Note: the PDK is modified. The flow below ran on ASAP7 with modified .lib files, in which the cells' delays, pin capacitances and power were randomly rescaled. The results are therefore not those of the original ASAP7. The other PDK files (.lef, .gds, wire RC) are unchanged.

`config.mk`:
```
export PLATFORM = asap7
export DESIGN_NAME = bcd_scan_display
export DESIGN_NICKNAME = d
export VERILOG_FILES = /design/src/rtl/bcd_scan_display.sv
export SDC_FILE = /design/constraint.sdc
export NUM_CORES = 1
export LEC_CHECK = 0
export ABC_CLOCK_PERIOD_IN_PS = 295
export BUFFER_PORTS_ARGS = -buffer_cell BUFx4_ASAP7_75t_R
export CORE_ASPECT_RATIO = 1.5
export CORE_MARGIN = 1
export CORE_UTILIZATION = 35
export CORNER = TC
export CTS_CLUSTER_DIAMETER = 8
export DETAILED_ROUTE_END_ITERATION = 7
export PLACE_DENSITY = 0.6
export SLEW_MARGIN = 20
export SYNTH_ARGS = -nofsm -noshare
export SYNTH_HDL_FRONTEND = slang
export SYNTH_SLANG_ARGS = --single-unit
export TC_NLDM_LIB_FILES = /design/modified/asap7sc7p5t_AO_RVT_TT_nldm_211120.lib /design/modified/asap7sc7p5t_INVBUF_RVT_TT_nldm_220122.lib /design/modified/asap7sc7p5t_OA_RVT_TT_nldm_211120.lib /design/modified/asap7sc7p5t_SIMPLE_RVT_TT_nldm_211120.lib /design/modified/asap7sc7p5t_SEQ_RVT_TT_nldm_220123.lib
```
`constraint.sdc`:
```
# times in ps, capacitances in fF
create_clock -name clk -period 295 [get_ports clk]
set_input_delay 59 -clock clk [delete_from_list [all_inputs] [get_ports clk]]
set_output_delay 59 -clock clk [all_outputs]
set_load 1 [all_outputs]
```
`src/rtl/bcd_scan_display.sv`:
```
// Time-multiplexed common-anode 7-segment driver with frame-atomic BCD loading.
// Optional macro HEX_GLYPH_EN: codes 10..15 show hex glyphs A,b,C,d,E,F instead of a dash.
module bcd_scan_display #(
  parameter int unsigned NUM_DIGITS  = 4,
  parameter int unsigned REFRESH_DIV = 100000
) (
  input  logic                    clk,
  input  logic                    rst,
  input  logic [4*NUM_DIGITS-1:0] bcd,
  input  logic                    load,
  input  logic                    blank_lz,
  output logic [6:0]              seg,
  output logic [NUM_DIGITS-1:0]   an,
  output logic                    frame_tick
);

  localparam int unsigned CW = (REFRESH_DIV > 1) ? $clog2(REFRESH_DIV) : 1;
  localparam int unsigned IW = (NUM_DIGITS > 1) ? $clog2(NUM_DIGITS) : 1;

  logic [CW-1:0]           cnt;
  logic [IW-1:0]           idx;
  logic [4*NUM_DIGITS-1:0] pending;
  logic [4*NUM_DIGITS-1:0] active;

  logic                    adv;
  logic                    wrap;
  logic [3:0]              digit;
  logic                    upper_zero;
  logic                    blank;
  logic [NUM_DIGITS-1:0]   an_next;

  function automatic logic [6:0] glyph(input logic [3:0] code);
    logic [6:0] g;
    case (code)
      4'd0:    g = 7'b1000000;
      4'd1:    g = 7'b1111001;
      4'd2:    g = 7'b0100100;
      4'd3:    g = 7'b0110000;
      4'd4:    g = 7'b0011001;
      4'd5:    g = 7'b0010010;
      4'd6:    g = 7'b0000010;
      4'd7:    g = 7'b1111000;
      4'd8:    g = 7'b0000000;
      4'd9:    g = 7'b0010000;
`ifdef HEX_GLYPH_EN
      4'd10:   g = 7'b0001000;
      4'd11:   g = 7'b0000011;
      4'd12:   g = 7'b1000110;
      4'd13:   g = 7'b0100001;
      4'd14:   g = 7'b0000110;
      default: g = 7'b0001110;
`else
      default: g = 7'b0111111;
`endif
    endcase
    return g;
  endfunction

  assign adv  = (cnt == CW'(REFRESH_DIV - 1));
  assign wrap = adv && (idx == IW'(NUM_DIGITS - 1));

  // Digit select, leading-zero scan and anode pattern all keyed off the current idx.
  always_comb begin
    digit      = '0;
    upper_zero = 1'b1;
    an_next    = '1;
    for (int unsigned k = 0; k < NUM_DIGITS; k++) begin
      if (IW'(k) == idx) begin
        digit      = active[4*k +: 4];
        an_next[k] = 1'b0;
      end
      if ((IW'(k) >= idx) && (active[4*k +: 4] != 4'd0))
        upper_zero = 1'b0;
    end
    blank = blank_lz && (idx != '0) && upper_zero;
  end

  always_ff @(posedge clk) begin
    if (rst) begin
      cnt        <= '0;
      idx        <= '0;
      pending    <= '0;
      active     <= '0;
      seg        <= 7'h7F;
      an         <= '1;
      frame_tick <= 1'b0;
    end else begin
      cnt        <= adv ? '0 : cnt + 1'b1;
      frame_tick <= wrap;
      if (adv)
        idx <= wrap ? '0 : idx + 1'b1;
      // A load coinciding with the wrap bypasses pending so the new frame shows it.
      if (wrap)
        active <= load ? bcd : pending;
      if (load)
        pending <= bcd;
      seg <= blank ? 7'h7F : glyph(digit);
      an  <= blank ? '1 : an_next;
    end
  end

endmodule
```
`asap7_excerpts/config.mk`:
```
# Excerpt of asap7/config.mk
# The design's config.mk overrides what is set with ?=.
export DONT_USE_CELLS          = *x1p*_ASAP7* *xp*_ASAP7*
export DONT_USE_CELLS          += SDF* ICG*
export IO_PLACER_H             ?= M4
export IO_PLACER_V             ?= M5
export PLACE_DENSITY ?= 0.60
export MIN_ROUTING_LAYER       ?= M2
export MIN_CLK_ROUTING_LAYER   ?= M4
export MAX_ROUTING_LAYER       ?= M7
```
`asap7_excerpts/tech.lef`:
```
# Excerpt of asap7/lef/asap7_tech_1x_201209.lef
LAYER M1
  TYPE ROUTING ;
  DIRECTION VERTICAL ;
  PITCH 0.036 ;
  WIDTH 0.018 ;
END M1
LAYER M2
  TYPE ROUTING ;
  DIRECTION HORIZONTAL ;
  WIDTH 0.018 ;
  PITCH 0.045 0.036 ;
END M2
LAYER M3
  TYPE ROUTING ;
  DIRECTION VERTICAL ;
  PITCH 0.036 ;
  WIDTH 0.018 ;
END M3
LAYER M4
  TYPE ROUTING ;
  DIRECTION HORIZONTAL ;
  PITCH 0.048 ;
  WIDTH 0.024 ;
END M4
LAYER M5
  TYPE ROUTING ;
  DIRECTION VERTICAL ;
  PITCH 0.048 ;
  WIDTH 0.024 ;
END M5
LAYER M6
  TYPE ROUTING ;
  DIRECTION HORIZONTAL ;
  PITCH 0.064 ;
  WIDTH 0.032 ;
END M6
LAYER M7
  TYPE ROUTING ;
  DIRECTION VERTICAL ;
  PITCH 0.064 ;
  WIDTH 0.032 ;
  TYPE ROUTING ;
  DIRECTION VERTICAL ;
END M7
# Excerpt of asap7/lef/asap7sc7p5t_28_R_1x_220121a.lef
SITE asap7sc7p5t
  CLASS CORE ;
  SIZE 0.054 BY 0.270 ;
END asap7sc7p5t
```
`asap7_excerpts/setRC.tcl`:
```
# Excerpt of asap7/setRC.tcl
# kohm/um and fF/um, for estimates until the routed wires are extracted.
set_layer_rc -layer M2 -resistance 4.62311E-02 -capacitance 1.84542E-01
set_layer_rc -layer M3 -resistance 3.63251E-02 -capacitance 1.53955E-01
set_layer_rc -layer M4 -resistance 2.03083E-02 -capacitance 1.89434E-01
set_layer_rc -layer M5 -resistance 1.93005E-02 -capacitance 1.71593E-01
set_layer_rc -layer M6 -resistance 1.18619E-02 -capacitance 1.76146E-01
set_layer_rc -layer M7 -resistance 1.25311E-02 -capacitance 1.47030E-01
set_wire_rc -signal -resistance 3.23151E-02 -capacitance 1.73323E-01
set_wire_rc -clock -resistance 5.13971E-02 -capacitance 1.44549E-01
```
`asap7_excerpts/modified/cells.lib`:
```
/* Modified .lib (not the original ASAP7 values) */
/* Excerpt of the modified library that the flow read. Cells: for some kinds of gate, the type with
   the most instances after synthesis of the first run. It also covers part of the worst setup path
   after synthesis of the first run. Delay tables are given for some arcs of that path, cut to the
   rows and columns near its slews and loads. Where several tables fit an arc's edges, the slowest
   sets its delay; tables that set no delay on this path are left out. Further tables are examples,
   with their first few index points only. All files have the units and conditions of the first.
   Other cells, attributes and tables are omitted. */
/* /design/modified/asap7sc7p5t_AO_RVT_TT_nldm_211120.lib (modified) */
library (asap7sc7p5t_AO_RVT_TT_nldm_211120) {
  delay_model : table_lookup;
  capacitive_load_unit (1,ff);
  leakage_power_unit : "1pW";
  time_unit : "1ps";
  voltage_unit : "1V";
  nom_voltage : 0.7;
  lu_table_template (delay_template_7x7_x1) {
    variable_1 : input_net_transition;
    variable_2 : total_output_net_capacitance;
  }
  power_lut_template (power_template_7x7_x1) {
    variable_1 : input_transition_time;
    variable_2 : total_output_net_capacitance;
  }
  cell (AOI21x1_ASAP7_75t_R) {
    area : 0.11664;
    leakage_power () {
      value : 137.116;
    }
    pin (Y) {
      direction : output;
      function : "(!A1 * !B) + (!A2 * !B)";
      max_capacitance : 23.04;
      timing () {
        related_pin : "B";
        timing_sense : negative_unate;
        timing_type : combinational;
        when : "(A1 * !A2)";
        cell_fall (delay_template_7x7_x1) {
          index_1 ("5, 10");
          index_2 ("0.36, 0.72, 1.44");
          values ( \
            "5.03967, 5.88788, 7.56636", \
            "6.41208, 7.41465, 9.08761" \
          );
        }
      }
      internal_power () {
        related_pin : "B";
        when : "(!A1 * !A2)";
        rise_power (power_template_7x7_x1) {
          index_1 ("5, 10");
          index_2 ("0.36, 0.72");
          values ( \
            "0.289169, 0.293669", \
            "0.28262, 0.288216" \
          );
        }
      }
    }
    pin (A1) {
      direction : input;
      capacitance : 1.00127;
    }
    pin (A2) {
      direction : input;
      capacitance : 0.86696;
    }
    pin (B) {
      direction : input;
      capacitance : 1.02093;
    }
  }
}
/* /design/modified/asap7sc7p5t_INVBUF_RVT_TT_nldm_220122.lib (modified) */
library (asap7sc7p5t_INVBUF_RVT_TT_nldm_211120) {
  lu_table_template (delay_template_7x7_x1) {
    variable_1 : input_net_transition;
    variable_2 : total_output_net_capacitance;
  }
  cell (BUFx2_ASAP7_75t_R) {
    area : 0.0729;
    leakage_power () {
      value : 124.148;
    }
    pin (Y) {
      direction : output;
      function : "A";
      max_capacitance : 92.16;
      timing () {
        related_pin : "A";
        timing_sense : positive_unate;
        timing_type : combinational;
        cell_rise (delay_template_7x7_x1) {
          index_1 ("5, 10, 20");
          index_2 ("1.44, 2.88, 5.76, 11.52");
          values ( \
            "13.1971, 15.7809, 20.437, 29.3508", \
            "14.5824, 17.1119, 21.8533, 30.7141", \
            "17.0999, 19.6466, 24.282, 33.1407" \
          );
        }
      }
    }
    pin (A) {
      direction : input;
      capacitance : 0.427423;
    }
  }
  cell (INVx1_ASAP7_75t_R) {
    area : 0.04374;
    leakage_power () {
      value : 38.3691;
    }
    pin (Y) {
      direction : output;
      function : "!A";
      max_capacitance : 46.08;
      timing () {
        related_pin : "A";
        timing_sense : negative_unate;
        timing_type : combinational;
        cell_fall (delay_template_7x7_x1) {
          index_1 ("20, 40");
          index_2 ("2.88, 5.76, 11.52");
          values ( \
            "18.9538, 28.5279, 47.791", \
            "25.3207, 36.1005, 55.2647" \
          );
        }
      }
    }
    pin (A) {
      direction : input;
      capacitance : 0.595131;
    }
  }
}
/* /design/modified/asap7sc7p5t_OA_RVT_TT_nldm_211120.lib (modified) */
library (asap7sc7p5t_OA_RVT_TT_nldm_211120) {
  lu_table_template (delay_template_7x7_x1) {
    variable_1 : input_net_transition;
    variable_2 : total_output_net_capacitance;
  }
  cell (OA211x2_ASAP7_75t_R) {
    area : 0.11664;
    leakage_power () {
      value : 163.199;
    }
    pin (Y) {
      direction : output;
      function : "(A1 * B * C) + (A2 * B * C)";
      max_capacitance : 92.16;
      timing () {
        related_pin : "C";
        timing_sense : positive_unate;
        timing_type : combinational;
        when : "(A1 * !A2 * B)";
        cell_rise (delay_template_7x7_x1) {
          index_1 ("5, 10, 20, 40");
          index_2 ("1.44, 2.88, 5.76");
          values ( \
            "18.5257, 21.344, 26.0428", \
            "19.2428, 22.0672, 26.7716", \
            "20.5077, 23.326, 28.0291", \
            "22.7121, 25.5411, 30.2698" \
          );
        }
      }
    }
    pin (A1) {
      direction : input;
      capacitance : 0.517378;
    }
    pin (A2) {
      direction : input;
      capacitance : 0.547922;
    }
    pin (B) {
      direction : input;
      capacitance : 0.417441;
    }
    pin (C) {
      direction : input;
      capacitance : 0.428721;
    }
  }
}
/* /design/modified/asap7sc7p5t_SIMPLE_RVT_TT_nldm_211120.lib (modified) */
library (asap7sc7p5t_SIMPLE_RVT_TT_nldm_211120) {
  lu_table_template (delay_template_7x7_x1) {
    variable_1 : input_net_transition;
    variable_2 : total_output_net_capacitance;
  }
  power_lut_template (power_template_7x7_x1) {
    variable_1 : input_transition_time;
    variable_2 : total_output_net_capacitance;
  }
  cell (AND2x2_ASAP7_75t_R) {
    area : 0.08748;
    leakage_power () {
      value : 130.314;
    }
    pin (Y) {
      direction : output;
      function : "(A * B)";
      max_capacitance : 92.16;
      timing () {
        related_pin : "A";
        timing_sense : positive_unate;
        timing_type : combinational;
        cell_rise (delay_template_7x7_x1) {
          index_1 ("5, 10");
          index_2 ("1.44, 2.88");
          values ( \
            "21.9762, 26.0286", \
            "23.3461, 27.3862" \
          );
        }
      }
    }
    pin (A) {
      direction : input;
      capacitance : 0.488159;
    }
    pin (B) {
      direction : input;
      capacitance : 0.531585;
    }
  }
  cell (NAND2x1_ASAP7_75t_R) {
    area : 0.08748;
    leakage_power () {
      value : 99.4467;
    }
    pin (Y) {
      direction : output;
      function : "(!A) + (!B)";
      max_capacitance : 46.08;
      timing () {
        related_pin : "B";
        timing_sense : negative_unate;
        timing_type : combinational;
        cell_rise (delay_template_7x7_x1) {
          index_1 ("10, 20, 40");
          index_2 ("0.72, 1.44");
          values ( \
            "10.5685, 13.6953", \
            "13.8407, 17.4511", \
            "18.4869, 23.4128" \
          );
        }
      }
      internal_power () {
        related_pin : "B";
        rise_power (power_template_7x7_x1) {
          index_1 ("5, 10");
          index_2 ("0.72, 1.44");
          values ( \
            "0.190017, 0.197576", \
            "0.182542, 0.188464" \
          );
        }
      }
    }
    pin (A) {
      direction : input;
      capacitance : 0.92087;
    }
    pin (B) {
      direction : input;
      capacitance : 0.921008;
    }
  }
  cell (NOR2x1_ASAP7_75t_R) {
    area : 0.08748;
    leakage_power () {
      value : 52.5202;
    }
    pin (Y) {
      direction : output;
      function : "(!A * !B)";
      max_capacitance : 46.08;
      timing () {
        related_pin : "A";
        timing_sense : negative_unate;
        timing_type : combinational;
        cell_rise (delay_template_7x7_x1) {
          index_1 ("5, 10");
          index_2 ("0.72, 1.44, 2.88");
          values ( \
            "6.2674, 8.16202, 11.8945", \
            "7.28277, 9.19235, 12.9442" \
          );
        }
      }
    }
    pin (A) {
      direction : input;
      capacitance : 1.21165;
    }
    pin (B) {
      direction : input;
      capacitance : 1.23079;
    }
  }
  cell (OR4x1_ASAP7_75t_R) {
    area : 0.10206;
    leakage_power () {
      value : 53.2961;
    }
    pin (Y) {
      direction : output;
      function : "(A) + (B) + (C) + (D)";
      max_capacitance : 46.08;
      timing () {
        related_pin : "A";
        timing_sense : positive_unate;
        timing_type : combinational;
        cell_rise (delay_template_7x7_x1) {
          index_1 ("5, 10");
          index_2 ("0.72, 1.44");
          values ( \
            "10.1224, 12.4216", \
            "11.3935, 13.682" \
          );
        }
      }
    }
    pin (A) {
      direction : input;
      capacitance : 0.536558;
    }
    pin (B) {
      direction : input;
      capacitance : 0.496669;
    }
    pin (C) {
      direction : input;
      capacitance : 0.492999;
    }
    pin (D) {
      direction : input;
      capacitance : 0.510509;
    }
  }
  cell (XOR2x2_ASAP7_75t_R) {
    area : 0.16038;
    leakage_power () {
      value : 172.292;
    }
    pin (Y) {
      direction : output;
      function : "(A * !B) + (!A * B)";
      max_capacitance : 92.16;
      timing () {
        related_pin : "A";
        timing_sense : positive_unate;
        timing_type : combinational;
        when : "!B";
        cell_rise (delay_template_7x7_x1) {
          index_1 ("5, 10, 20");
          index_2 ("1.44, 2.88, 5.76");
          values ( \
            "24.1892, 28.2916, 35.3224", \
            "25.4559, 29.5555, 36.5862", \
            "27.8047, 31.8852, 38.8913" \
          );
        }
      }
    }
    pin (A) {
      direction : input;
      capacitance : 0.84717;
    }
    pin (B) {
      direction : input;
      capacitance : 0.894269;
    }
  }
}
/* /design/modified/asap7sc7p5t_SEQ_RVT_TT_nldm_220123.lib (modified) */
library (asap7sc7p5t_SEQ_RVT_TT_nldm_220123) {
  lu_table_template (delay_template_7x7) {
    variable_1 : input_net_transition;
    variable_2 : total_output_net_capacitance;
  }
  power_lut_template (passive_power_template_7x1) {
    variable_1 : input_transition_time;
  }
  cell (DFFHQNx1_ASAP7_75t_R) {
    area : 0.2916;
    leakage_power () {
      value : 213.655;
    }
    pin (QN) {
      direction : output;
      function : "IQN";
      max_capacitance : 46.08;
      timing () {
        related_pin : "CLK";
        timing_sense : non_unate;
        timing_type : rising_edge;
        cell_rise (delay_template_7x7) {
          index_1 ("5, 10");
          index_2 ("0.72, 1.44");
          values ( \
            "30.4756, 33.643", \
            "31.5973, 34.7683" \
          );
        }
      }
    }
    pin (CLK) {
      direction : input;
      capacitance : 0.43201;
      internal_power () {
        when : "(!D * !QN)";
        fall_power (passive_power_template_7x1) {
          index_1 ("5, 10");
          values ( \
            "0.4935, 0.490548" \
          );
        }
      }
    }
    pin (D) {
      direction : input;
      capacitance : 0.508528;
    }
    ff (IQN,IQNN) {
      clocked_on : "CLK";
      next_state : "!D";
    }
  }
}
```
The following results are with the modified .lib, not the original.
# Word level (Yosys, flattened, before mapping)
# Memory sizes are Yosys's and may differ from the RTL's. A register that Yosys moved wholly into a read port is not among the register bits.
# Index checks and enable logic that the tools add are counted.
dict set report classes {
  n_mux 14
  n_reduce_logical 14
  order_cmp 3
  n_addsub 2
  n_eq_ne 5
}
# op count
set op_table {}
lappend op_table {{17-bit by 1-bit adder with 17-bit output, second input constant} 1}
lappend op_table {{17-bit == test, second input constant} 1}
lappend op_table {{16-bit 2-to-1 mux} 1}
lappend op_table {{4-bit 2-to-1 mux} 4}
lappend op_table {{4-bit nonzero test} 4}
lappend op_table {{1-bit 2-to-1 mux} 8}
lappend op_table {{1-bit logical AND} 6}
lappend op_table {{2-bit == test, first input constant} 2}
lappend op_table {{1-bit by 2-bit >= comparator with 1-bit output, first input constant} 2}
lappend op_table {{2-bit OR reduction} 2}
lappend op_table {{2-bit by 1-bit adder with 2-bit output, second input constant} 1}
lappend op_table {{1-bit by 2-bit == test with 1-bit output, first input constant} 1}
lappend op_table {{2-bit == test, second input constant} 1}
lappend op_table {{2-bit >= comparator, first input constant} 1}
lappend op_table {{2-bit logical NOT} 1}
lappend op_table {{2-bit 2-to-1 mux} 1}
lappend op_table {{2-bit nonzero test} 1}
dict set report word_totals {
  rom_bits 112
  memories 1
  inputBits 20
  out_inout_bits 12
  word_cells 45
  register_bits 56
}
# memory words word_bits read_ports rd_ports_with_merged_regs wr line_no
set mem_list {}
lappend mem_list {{(no name shown)} 16 7 1 1 0 34} ;# case (code)

# Logic depth before layout (Yosys ltp)
# Gate-level depths: netlist of the first run.
dict set report logic_depth {
  depth_word 8
  ltp_mapped 8
}

# Worst setup path before layout of the first run
# No wires, ideal clock.
dict set report synth_timing {
  path_type {input -> register}
  start {in load}
  end {reg active[2]}
  required_time_ps 281.7
  setup_ps 13.3
  slack_ps 78.2
  t_arrival_ps 203.5
  cell_stages 8
  cell_sequence {BUFx2 > INVx1 > BUFx2 > NAND2x1 > OA211x2 > BUFx2 > AOI21x1 > AOI21x1}
}
dict set report synth_between {
  elab_chain_cells 1
}
# element line_no
set synth_lines {}
lappend synth_lines {{start, declared} 10} ;# input logic load,
lappend synth_lines {{16-bit 2-to-1 mux} n/a}
lappend synth_lines {{end signal, assigned} 94} ;# active <= load ? bcd : pending;
lappend synth_lines {{end, declared} 23} ;# logic [4*NUM_DIGITS-1:0] active;
# No other way between the ends.
# A chain may end at the register's enable or synchronous reset.

# Worst setup path after layout of the first run
dict set report layout_timing {
  start {reg cnt[1]}
  end {reg cnt[16]}
}
dict set report layout_between {
  elab_chain_cells 2
}
# element line_no
set layout_lines {}
lappend layout_lines {{start, declared} 20} ;# logic [CW-1:0] cnt;
lappend layout_lines {{start signal, assigned} 88} ;# cnt <= adv ? '0 : cnt + 1'b1;
lappend layout_lines {{parallel branches: the longest is 2 deep, another holds 17-bit by 1-bit adder with 17-bit output} n/a}
# Several ways; the timed one is not identified.

# Use of the excerpt's cells after synthesis of the first run
# lib_cell count total_area_um2
set synth_cell_usage {}
lappend synth_cell_usage {DFFHQNx1 63 18.371}
lappend synth_cell_usage {BUFx2 34 2.479}
lappend synth_cell_usage {NAND2x1 33 2.887}
lappend synth_cell_usage {INVx1 28 1.225}
lappend synth_cell_usage {AOI21x1 22 2.566}
lappend synth_cell_usage {OA211x2 18 2.100}
lappend synth_cell_usage {AND2x2 18 1.575}
lappend synth_cell_usage {NOR2x1 9 0.787}
lappend synth_cell_usage {OR4x1 8 0.816}
lappend synth_cell_usage {XOR2x2 3 0.481}
lappend synth_cell_usage {{types not in the excerpt (19)} 88 10.250}
lappend synth_cell_usage {total 324 43.536}

# Worst setup path after synthesis of the first run, arc by arc
# No wires, ideal clock.
dict set report synth_path_start {
  path_type {input -> register}
  input_arrival_ps 59.0
}
# lib_cell pins edges in_slew_ps fanout output_load_fF cell_delay_ps
set synth_arcs {}
lappend synth_arcs {BUFx2 A->Y rise->rise 0.0 9 7.53 21.8}
lappend synth_arcs {INVx1 A->Y rise->fall 28.1 6 4.54 27.3}
lappend synth_arcs {BUFx2 A->Y fall->fall 36.1 10 8.00 31.7}
lappend synth_arcs {NAND2x1 B->Y fall->rise 24.1 1 0.43 13.2}
lappend synth_arcs {OA211x2 C->Y rise->rise 13.0 1 0.43 17.6}
lappend synth_arcs {BUFx2 A->Y rise->rise 6.8 2 1.53 13.9}
lappend synth_arcs {AOI21x1 B->Y rise->fall 8.5 1 1.02 7.7}
lappend synth_arcs {AOI21x1 B->Y fall->rise 15.9 1 0.51 11.2}
dict set report synth_capture {
  t_arrival_ps 203.5
  required_time_ps 281.7
  slack_ps 78.2
}

The following results are with the modified .lib, not the original.
==> results of run 1 <==
final cells by class:
cell class	count	area (um2)	area share, %
tap	100	2.92	5.94
multi-input combinational	198	21.3	43.4
sequential	63	18.4	37.4
clock buffer	11	1.14	2.32
clock inverter	5	0.394	0.802
timing repair buffer	37	3.75	7.63
inverter	28	1.22	2.49
worst max-delay path, cell delays in order, from the launching register on:
cell	delay (ps)
DFFHQNx1	42
OR5x1	51
OR4x1	43
OR5x1	43
XNOR2x1	26
AND2x4	22
sequential cells by signal (all words and copies together), names as in the netlist:
register / flops
active: 16
idx: 2
pending: 16
seg: 7
cnt: 17
frame_tick: 1
an: 4
cells in the mapped netlist (3+ instances only):
cell and number:
OR3x1 8, OR2x2 7, INVx1 28, AOI211x1 6, XOR2x2 3, AO22x1 3, AO211x2 6, NOR2x1 9
AND2x2 18, NAND2x1 33, AND4x1 4, OAI21x1 6, BUFx2 34, OR4x1 8, DFFHQNx1 63, AO21x1 17
OA211x2 18, AND3x1 16, OR5x1 4, AOI21x1 22
cell usage in the layout (no fill, tap or decap), types with 4 or more instances in the layout:
master | netlist | final
AO211x2 | 6 | 6
BUFx4 | 0 | 41
DFFHQNx1 | 63 | 63
AOI211x1 | 6 | 6
OR5x1 | 4 | 4
AO21x1 | 17 | 17
NAND2x1 | 33 | 33
AND4x1 | 4 | 4
AOI21x1 | 22 | 22
OR2x2 | 7 | 7
INVx1 | 28 | 28
OAI21x1 | 6 | 6
OR4x1 | 8 | 8
NOR2x1 | 9 | 9
AND2x2 | 18 | 18
OR3x1 | 8 | 8
OA211x2 | 18 | 18
AND3x1 | 16 | 16
BUFx3 | 0 | 5
per-stage QoR:
| stage | std cells | cell area [um2] | utilization (%) |
|---|---|---|---|
| 2_1_floorplan | 324 | 43.5 | - |
| 3_3_place_gp | 426 | 47.6 | 38.8 |
| 3_5_place_dp | 426 | 47.6 | 38.8 |
| 4_1_cts | 442 | 49.1 | 40.1 |
| 5_1_grt | 442 | 49.1 | 40.1 |
| 6_report | 442 | 49.1 | 40.1 |
power breakdown:
part | switching, W | total [W] | internal [W]
logic | 0.0000154 | 0.0000359 | 0.0000204
registers | 0.00000336 | 0.000226 | 0.000223
clock network | 0.0000874 | 0.000171 | 0.0000832
logic make-up after synthesis:
logic type | after synthesis | synth area share [%]
simple gates | 110 | 23.1
flops | 63 | 42.2
compound gates | 83 | 23.9
xor+xnor | 5 | 1.88
buf+inv | 63 | 8.84
routing by layer:
metal	vias up	GRT usage, %
M7	-	0
M6	0	0
M5	0	2.60
M4	24	1.86
M3	79	9.57
M2	1343	10.5
M1	1121	-
final timing paths:
| kind | depth (start not counted) | slack (ps) | end |
|---|---|---|---|
| setup / recovery | 5 | 64 | cnt[16] |
| hold / removal | 2 | 29 | pending[8] |
| setup reg to reg | 5 | 64 | cnt[16] |
| hold reg to reg | 1 | 34 | active[2] |
==> summary.md, run 1 <==
| Metric | Value |
|---|---|
| Status | completed |
| Fmax | around 4300 MHz |
| Setup CP Type | register to register |
| Startpoint class of the critical path | register |
| Worst hold slack | roughly 29 ps |
| CP Max Fanout | 9 |
| Synth area leader | DFFHQNx1 |
| HPWL Detailed | around 500 um |
| DRT Wirelength | 656 um |
| PortBufs | 31 |
| Crit end category | register |
| Wire length per cell | 1.48 um |
| Slew Viols, Final | 0 |
| First-pass GRT wire length | 1110 um |
| Synthesized cell area | 43.5 um2 |
| ANT cells | 0 |
| Post_cts resized | 0 |
| DR iter-0 viols | 53 |
| Type of the tightest min-delay check | primary input to register |
| Yosys cell types | 29 |
| Yosys reg bits | 63 |
| CTS clock-pin slew for the worst setup and hold paths | 17 ps |
| FF-to-FF Start | cnt[1] |
| P&R area growth vs syn | 12.8% |
| DIE AREA | 174 um2 |
| Final min period | 231 ps |
| Wl on M2 | 268 um |
| Vias in the first global route | 2,459 |
| Power, Total | 0.000433 W |
| Crit path from | cnt[1] |
| Routed wl M4 | 35 um |
| RSZ-0062 raised after global routing | no |
| M3 WL post-DR | 326 um |
| Num CTS Buffers | 9 |
| Synth warn | 1 |
| Placer Congestion | 0.513 |
| CTS tree | done |
| Die width | 11.1 um |
| Clk root buf | BUFx4 |
| Clock skew | 2.80 ps |
| Rel. slew slack | 62.5% |
| Register area share after synthesis | a little over two fifths |
| Top post-synthesis cells by area | DFFHQNx1, NAND2x1, AOI21x1 |
| Ratio of cells with drive above 1 in the final layout | 32.2% |
| Clk Latency, worst-skew pair | 45 ps |
| Arr. time, crit path | 273 ps |
| Routed Antenna Nets | 0 |
| Max-Cap Viols | 0 |
| Syn Area/Cell | ~0.13 um2 |
| Via-to-Cell Ratio | 5.81 |
| H-tree depth | 3 |
| WP data required | 337 ps |
| Largest net degree at the start of global routing | 25 |
| Top FF cell, synth | DFFHQNx1 |
| GRT Resource Usage Total | around 5% |
| Fill cells | 602 |
| Setup Fix Bufs, Post-CTS | 0 |
| DP Worst Slack | 67.7 ps |
| Initial Util | 35.5% |
| Worst-margin pin slew | ~120 ps |
| Top sig layer | M5 |
| PwrDens | 8810 mW/mm2 |
| Io pins | 32 |
| Residual DRC | 0 |
| Period utilization | 78.2% |
| Post-synth ARST share | 0% |
| Clock buffer depth | 2 |
| # setup viols final | 0 |
| CTS Sinks | 63 |
| Share of Yosys cell area claimed by the top area cell type | 42.2% |
| TNS Setup | 0 ps |
| Hold_buf cts | 0 |
| Gr ovfl total | 0 |
| Via count | 2,567 |
| LEAKAGE | approximately 41 nW |
| Syn Nets | about 340 |
| Hold Path Origin | rst |
| Final nets | 357 |
| Die height | 15.7 um |
| Row count | 50 |
| Gate Count Post-Synth | 324 |
| Final WS setup | about 64 ps |
| DRT Pass-1 Iters | 4 |
| Hold Vio Cnt, Final | 0 |
| Worst-case vdd ir drop | 1970 uV |
| Placeable Area | 122 um2 |
Power figures use the tool's default switching activity.
==> inputs of run 2 (changes only) <==
--- a/config.mk
+++ b/config.mk
@@ -5,7 +5,8 @@
 export SDC_FILE = /design/constraint.sdc
 export NUM_CORES = 1
 export LEC_CHECK = 0
-export ABC_CLOCK_PERIOD_IN_PS = 295
+export ABC_AREA = 1
+export ABC_CLOCK_PERIOD_IN_PS = 230
 export BUFFER_PORTS_ARGS = -buffer_cell BUFx4_ASAP7_75t_R
 export CORE_ASPECT_RATIO = 1.5
 export CORE_MARGIN = 1
==> constraint.sdc (replaced) <==
# times in ps, capacitances in fF
create_clock -name clk -period 230 [get_ports clk]
set_input_delay 46 -clock clk [delete_from_list [all_inputs] [get_ports clk]]
set_output_delay 46 -clock clk [all_outputs]
set_load 1 [all_outputs]
The following results are with the modified .lib, not the original.
==> run 2 against run 1 <==
Compared with the run above: clock power increased by 32%; highest routed layer unchanged; critical path type unchanged; largest power group unchanged; first-iteration DRC count shrank 58%; final cell count grew 24%; power rose by 33%.
==> summary.md, run 2 <==
| Metric | Value |
|---|---|
| Status | completed |
| Post-synth ARST share | 0% (unchanged) |
| CTS tree | done |
| Fill cells | 702 (+17%) |
| PwrDens | 10,200 mW/mm2 (+16%) |
| Top post-synthesis cells by area | DFFHQNx1, NOR2x1, OAI21x1 |
| Top FF cell, synth | DFFHQNx1 |
| Worst-margin pin slew | 55.9 ps (-64.0 ps) |
| Syn Area/Cell | 0.124 um2 (-8.1%) |
| Top cells by count, synth | NOR2x1, DFFHQNx1, INVx1 |
| Yosys reg bits | 63 (unchanged) |
| Io pins | 32 (unchanged) |
| Period utilization | 90.3% (+12 points) |
| Gr ovfl total | 0 (unchanged) |
| Via-to-Cell Ratio | 5.36 (-7.7%) |
| Share of Yosys cell area claimed by the top area cell type | 37.0% (-5.2 points) |
| First-pass GRT wire length | 1330 um (+20%) |
| Clk Latency, worst-skew pair | 45 ps (about the same) |
| Crit end category | register |
| Hold_buf cts | 0 (unchanged) |
| Clk root buf | BUFx4 |
| Via count | 2,938 (+14%) |
| Gate Count Post-Synth | 402 (+24%) |
| Leading cell type in the layout, fill and taps excluded | NOR2x1 |
| Max-Cap Viols | 0 (unchanged) |
| Yosys cell types | 28 (-3.4%) |
| PortBufs | 31 (unchanged) |
| CP Max Fanout | 6 (-3) |
| HPWL Detailed | 624 um (+24%) |
| M3 WL post-DR | 414 um (+27%) |
| Clock skew | 2.68 ps (-0.120 ps) |
| DRT Wirelength | 764 um (+16%) |
| Post_cts resized | 0 (unchanged) |
| Biggest register | cnt |
| Most frequent cells in the layout | NOR2x1, DFFHQNx1, INVx1 |
| Vias in the first global route | 3,089 (+26%) |
| H-tree depth | 3 (unchanged) |
| Startpoint class of the critical path | register |
| Placer Congestion | 0.560 (+9.1%) |
| Final min period | 208 ps (-23.0 ps) |
| Residual DRC | 0 (unchanged) |
| CTS clock-pin slew for the worst setup and hold paths | 16 ps (about the same) |
| Fmax | 4810 MHz (+11%) |
| Row count | 53 (+6.0%) |
| Num CTS Buffers | 9 (unchanged) |
| Final nets | 457 (+28%) |
| GRT Resource Usage Total | 5.25% (+0.24 points) |
| Wl on M2 | 279 um (+4.1%) |
| Sequential Area | 18.4 um2 (unchanged) |
| Register area share after synthesis | 37.0% (-5.2 points) |
| Routed wl M4 | 40 um (+14%) |
| Syn Nets | 422 (+23%) |
| LEAKAGE | 44.8 nW (+11%) |
| Worst-case vdd ir drop | 2850 uV (+45%) |
| Most common cell in the netlist | NOR2x1 |
| Hold Vio Cnt, Final | 0 (unchanged) |
| Area of the multi-input gates | 25.6 um2 (+20%) |
| Synthesized cell area | 49.7 um2 (+14%) |
| Synth warn | 1 (unchanged) |
| Synth area leader | DFFHQNx1 |
| Largest net degree at the start of global routing | 21 (-16%) |
| Rel. slew slack | 82.5% (+20 points) |
| CTS Sinks | 63 (unchanged) |
| Routed Antenna Nets | 0 (unchanged) |
| Clock buffer depth | 2 (unchanged) |
| P&R area growth vs syn | 13.7% |
| Initial Util | 35.9% (+0.35 points) |
| Biggest regs | cnt: 17 flops, active: 16 flops, pending: 16 flops |
| WP data required | 266 ps (-72 ps) |
| Slew Viols, Final | 0 (unchanged) |
| Setup CP Type | register to register |
| Wire length per cell | 1.39 um (-6.1%) |
| Final instance area | 56.5 um2 (+15%) |
| Setup Fix Bufs, Post-CTS | 0 (unchanged) |
| Max FFs per register | 17 (unchanged) |
| Arr. time, crit path | 243 ps (-30 ps) |
| Die width | 11.7 um (+5.6%) |
| Die height | 16.6 um (+5.9%) |
| ANT cells | 0 (unchanged) |
| RSZ-0062 raised after global routing | no |
| Ratio of cells with drive above 1 in the final layout | 24.2% (-8.0 points) |
| DIE AREA | 194 um2 (+12%) |
| TNS Setup | 0 ps (unchanged) |
| Placement Cell Area | 54.9 um2 (+15%) |
| # setup viols final | 0 (unchanged) |
| DRT Pass-1 Iters | 2 (-2) |
| Placeable Area | 138 um2 (+13%) |
| Type of the tightest min-delay check | primary input to register |
| DR iter-0 viols | 22 (-58%) |
==> run 2: cell types whose count changed after synthesis, moves of 6 or more <==
| cell | previous run | this run |
|---|---|---|
| NOR2x1 | 9 | 83 |
| INVx1 | 28 | 60 |
| OAI21x1 | 6 | 38 |
| OA21x2 | 2 | 27 |
| BUFx2 | 34 | 11 |
| OA211x2 | 18 | 0 |
| AND2x2 | 18 | 2 |
| NOR3x1 | 0 | 14 |
| AOI21x1 | 22 | 10 |
| AND3x1 | 16 | 8 |
| AO211x2 | 6 | 0 |
| AOI211x1 | 6 | 0 |
| OR4x1 | 8 | 2 |
==> run 2: cell type report <==
class / instances / share of cell area (%)
clock buffers: 13 / 2.40
clock inverters: 3 / 0.361
inverters: 66 / 5.63
multi-input cells: 251 / 45.4
flip-flops and latches: 63 / 32.5
well taps: 106 / 5.47
repair buffers: 46 / 8.24
==> run 2: stage by stage <==
step	setup WS (ps)	hold slack, ps	total power, W	utilization [%]	cells
after floorplan	45.5	40.4	0.000340	-	402
after global placement	25.4	41.6	0.000358	39.7	532
after detailed placement	21.3	42.0	0.000359	39.7	532
after CTS	22.5	25.0	0.000582	40.8	548
after global routing	12.3	24.0	0.000593	40.8	548
final	22.2	25.9	0.000575	40.8	548
==> run 2: cell families after synthesis <==
kind of cell | Yosys count | synth area share, %
AND/OR/NAND/NOR | 162 | 32.2
AO/OA/AOI/OAI | 89 | 19.4
buffers and inverters | 88 | 11.4
flip-flops | 63 | 37.0
==> run 2: where the power goes <==
part	internal [W]	switching [W]
combinational	0.0000277	0.0000325
sequential	0.000286	0.00000324
clock	0.000119	0.000107
total	0.000432	0.000143
==> run 2: layer usage <==
| metal | global-route usage [%] | part of all wire, % |
|---|---|---|
| M2 | 9.81 | 37 |
| M3 | 11.4 | 54 |
| M4 | 2.08 | 5.2 |
| M5 | 2.15 | 3.9 |
| M6 | 0 | 0 |
| M7 | 0 | 0 |
==> run 2: worst paths after layout <==
| check | slack, ps | to | cells after the start | start |
|---|---|---|---|---|
| setup / recovery | 22 | seg[1] | 8 | idx[1] |
| hold / removal | 26 | pending[5] | 2 | rst |
| setup reg to reg | 22 | seg[1] | 8 | idx[1] |
| hold reg to reg | 42 | pending[14] | 2 | pending[14] |
==> run 2: critical path, cell delays in order (launching register included) <==
cell and delay [ps]:
DFFHQNx1 57, NOR2x2 24, INVx4 18, NOR2x1 11, INVx1 14, OAI21x1 16, AOI21x1 25, NOR2x2 17
NAND2x1 16
==> inputs of run 3 (changes only) <==
--- a/config.mk
+++ b/config.mk
@@ -5,11 +5,10 @@
 export SDC_FILE = /design/constraint.sdc
 export NUM_CORES = 1
 export LEC_CHECK = 0
-export ABC_AREA = 1
 export ABC_CLOCK_PERIOD_IN_PS = 230
 export BUFFER_PORTS_ARGS = -buffer_cell BUFx4_ASAP7_75t_R
 export CORE_ASPECT_RATIO = 1.5
-export CORE_MARGIN = 1
+export CORE_MARGIN = 3
 export CORE_UTILIZATION = 35
 export CORNER = TC
 export CTS_CLUSTER_DIAMETER = 8
The following results are with the modified .lib, not the original.
==> run 3 against run 2 <==
Compared with the run above: register-to-register slack worse by 10 ps; global-route usage decreased by 2.1 points; final cell count shrank 18%; clock power shrank 2%; critical path depth decreased by 3; design area fell by 12%; core utilization up 0.67 points; combinational power fell by 20%; via count decreased by 11%.
==> summary.md, run 3 (synthesis results as in run 1) <==
| Metric | Value |
|---|---|
| Status | completed |
| CTS Sinks | 63 (unchanged) |
| DP Worst Slack | 16.9 ps (-4.45 ps) |
| HPWL Detailed | 574 um (-8.0%) |
| Period utilization | 94.9% (+4.5 points) |
| Setup CP Type | register to register |
| Fill cells | 610 (-13%) |
| Placer Congestion | 0.548 (-2.2%) |
| Worst-margin pin slew | 83.2 ps (+27.3 ps) |
| GRT Resource Usage Total | 3.16% (-2.1 points) |
| Startpoint class of the critical path | register |
| Row count | 49 (-7.5%) |
| Biggest register | cnt |
| Clk root buf | BUFx4 |
| # setup viols final | 0 (unchanged) |
| Gate power share | 8.6% (-1.9 points) |
| Num CTS Buffers | 9 (unchanged) |
| Sequential Area | 18.4 um2 (unchanged) |
| First-pass GRT wire length | 1220 um (-7.8%) |
| H-tree depth | 3 (unchanged) |
| Post_cts resized | 0 (unchanged) |
| Final WS setup | 11.8 ps (-10.4 ps) |
| Die width | 15.1 um (+29%) |
| TNS Setup | 0 ps (unchanged) |
| Clock skew | 2.91 ps (+0.233 ps) |
| CTS clock-pin slew for the worst setup and hold paths | 16 ps (about the same) |
| DRT Pass-1 Iters | 4 (+2) |
| Fmax | 4580 MHz (-4.8%) |
| Via-to-Cell Ratio | 5.87 (+9.4%) |
| DR iter-0 viols | 87 (+300%) |
| Max FFs per register | 17 (unchanged) |
| Initial Util | 36.3% (+0.37 points) |
| PortBufs | 31 (unchanged) |
| Arr. time, crit path | 259 ps (+16 ps) |
| Clk Latency, worst-skew pair | 45 ps (about the same) |
| DIE AREA | 297 um2 (+53%) |
| Final nets | 365 (-20%) |
| Hold Vio Cnt, Final | 0 (unchanged) |
| CP cell instances | OR5x1 > INVx1 > AND4x1 > NOR2x1 > AND2x2 |
| Gr ovfl total | 0 (unchanged) |
| P&R area growth vs syn | 14.4% |
| Residual DRC | 0 (unchanged) |
| WP data required | 271 ps (+5 ps) |
| Biggest regs | cnt: 17 flops, active: 16 flops, pending: 16 flops |
| Crit-path slowest cell | AND4x1 |
| Power share of the clock group | 39.5% (+0.2 points) |
| Net Sw Frac | 24.8% (+0.026 points) |
| Rel. slew slack | 74.0% (-8.5 points) |
| Setup Fix Bufs, Post-CTS | 0 (unchanged) |
| Area of the multi-input gates | 21.3 um2 (-17%) |
| Final min period | 218 ps (+10.4 ps) |
| CTS tree | done |
| Max-Cap Viols | 0 (unchanged) |
| PwrDens | 11,200 mW/mm2 (+10%) |
| Slew Viols, Final | 0 (unchanged) |
| LEAKAGE | 42.0 nW (-6.3%) |
| Hold_buf cts | 0 (unchanged) |
| Crit end category | register |
| DRT Wirelength | 733 um (-4.1%) |
| CP Max Fanout | 13 (+7) |
| Switching power | 0.000139 W (-2.7%) |
| ANT cells | 0 (unchanged) |
| Seq pwr share | 51.9% (+1.6 points) |
| Die height | 19.7 um (+19%) |
| Wire length per cell | 1.64 um (+17%) |
| Via count | 2,628 (-11%) |
| RSZ-0062 raised after global routing | no |
| Worst-case vdd ir drop | 2310 uV (-19%) |
| Ratio of cells with drive above 1 in the final layout | 33.7% (+9.5 points) |
| Most frequent cells in the layout | DFFHQNx1, BUFx4, NAND2x1 |
| Largest net degree at the start of global routing | 25 (+19%) |
| Vias in the first global route | 2,576 (-17%) |
| Io pins | 32 (unchanged) |
| Type of the tightest min-delay check | primary input to register |
| Max incr delay on CP | 45 ps (-12 ps) |
| Clock buffer depth | 2 (unchanged) |
| Placeable Area | 120 um2 (-13%) |
| Leading cell type in the layout, fill and taps excluded | DFFHQNx1 |
| Internal power | 0.000420 W (-2.9%) |
| Routed Antenna Nets | 0 (unchanged) |
-- run 3: changes by cell type in the layout (fill, tap and decap cells not counted), sizes merged, moves of 8 or more --
cell / change
NOR3: -14
OAI21: -32
OA211: +18
AND2: +16
INV: -36
AND3: +8
AOI21: +12
NOR2: -76
OA21: -25
-- run 3: worst paths after layout --
kind,startpoint,end,slack (ps),depth (start not counted)
worst max register to register,cnt[0],cnt[1],12,5
worst min-delay path,rst,pending[8],17,2
worst max-delay path,cnt[0],cnt[1],12,5
worst min register to register,active[1],active[1],35,1
-- run 3: power groups by stage --
stage	clock, W	combinational (W)	sequential [W]
5_1_grt	0.000236	0.0000512	0.000290
3_3_place_gp	0	0.0000488	0.000299
2_1_floorplan	0	0.0000362	0.000299
4_1_cts	0.000226	0.0000491	0.000290
6_report	0.000221	0.0000483	0.000290
3_5_place_dp	0	0.0000489	0.000299
-- run 3: cell type report --
cell class,instances,area share [%]
clock buffers,11,2.31
clock inverters,5,0.761
inverters,28,2.46
multi-input cells,198,42.8
flip-flops and latches,63,36.9
well taps,98,5.74
repair buffers,45,9.05
-- run 3: stage by stage --
stage               hold WS (ps)  utilization [%]  total power [W]  instance area, um2  cells
global route                15.2             41.5         0.000577                49.8    448
CTS                         15.1             41.5         0.000565                49.8    448
floorplan                   33.1                -         0.000335                43.5    324
global placement            34.6             40.2         0.000347                48.3    432
finish                      17.3             41.5         0.000559                49.8    448
detailed placement          35.2             40.2         0.000348                48.3    432
-- run 3: critical path, delay by kind of cell (launching register included) --
family                 cells  cell delay, ps
flip-flops                 1              43
AND/OR/NAND/NOR            4             155
buffers and inverters      1              13
-- run 3: metal layers --
metal  global-route usage (%)  routed length (um)
M3                       5.67                 336
M5                       1.68                  38
M4                       1.82                  66
M6                          0                   0
M7                          0                   0
M2                       6.41                 292
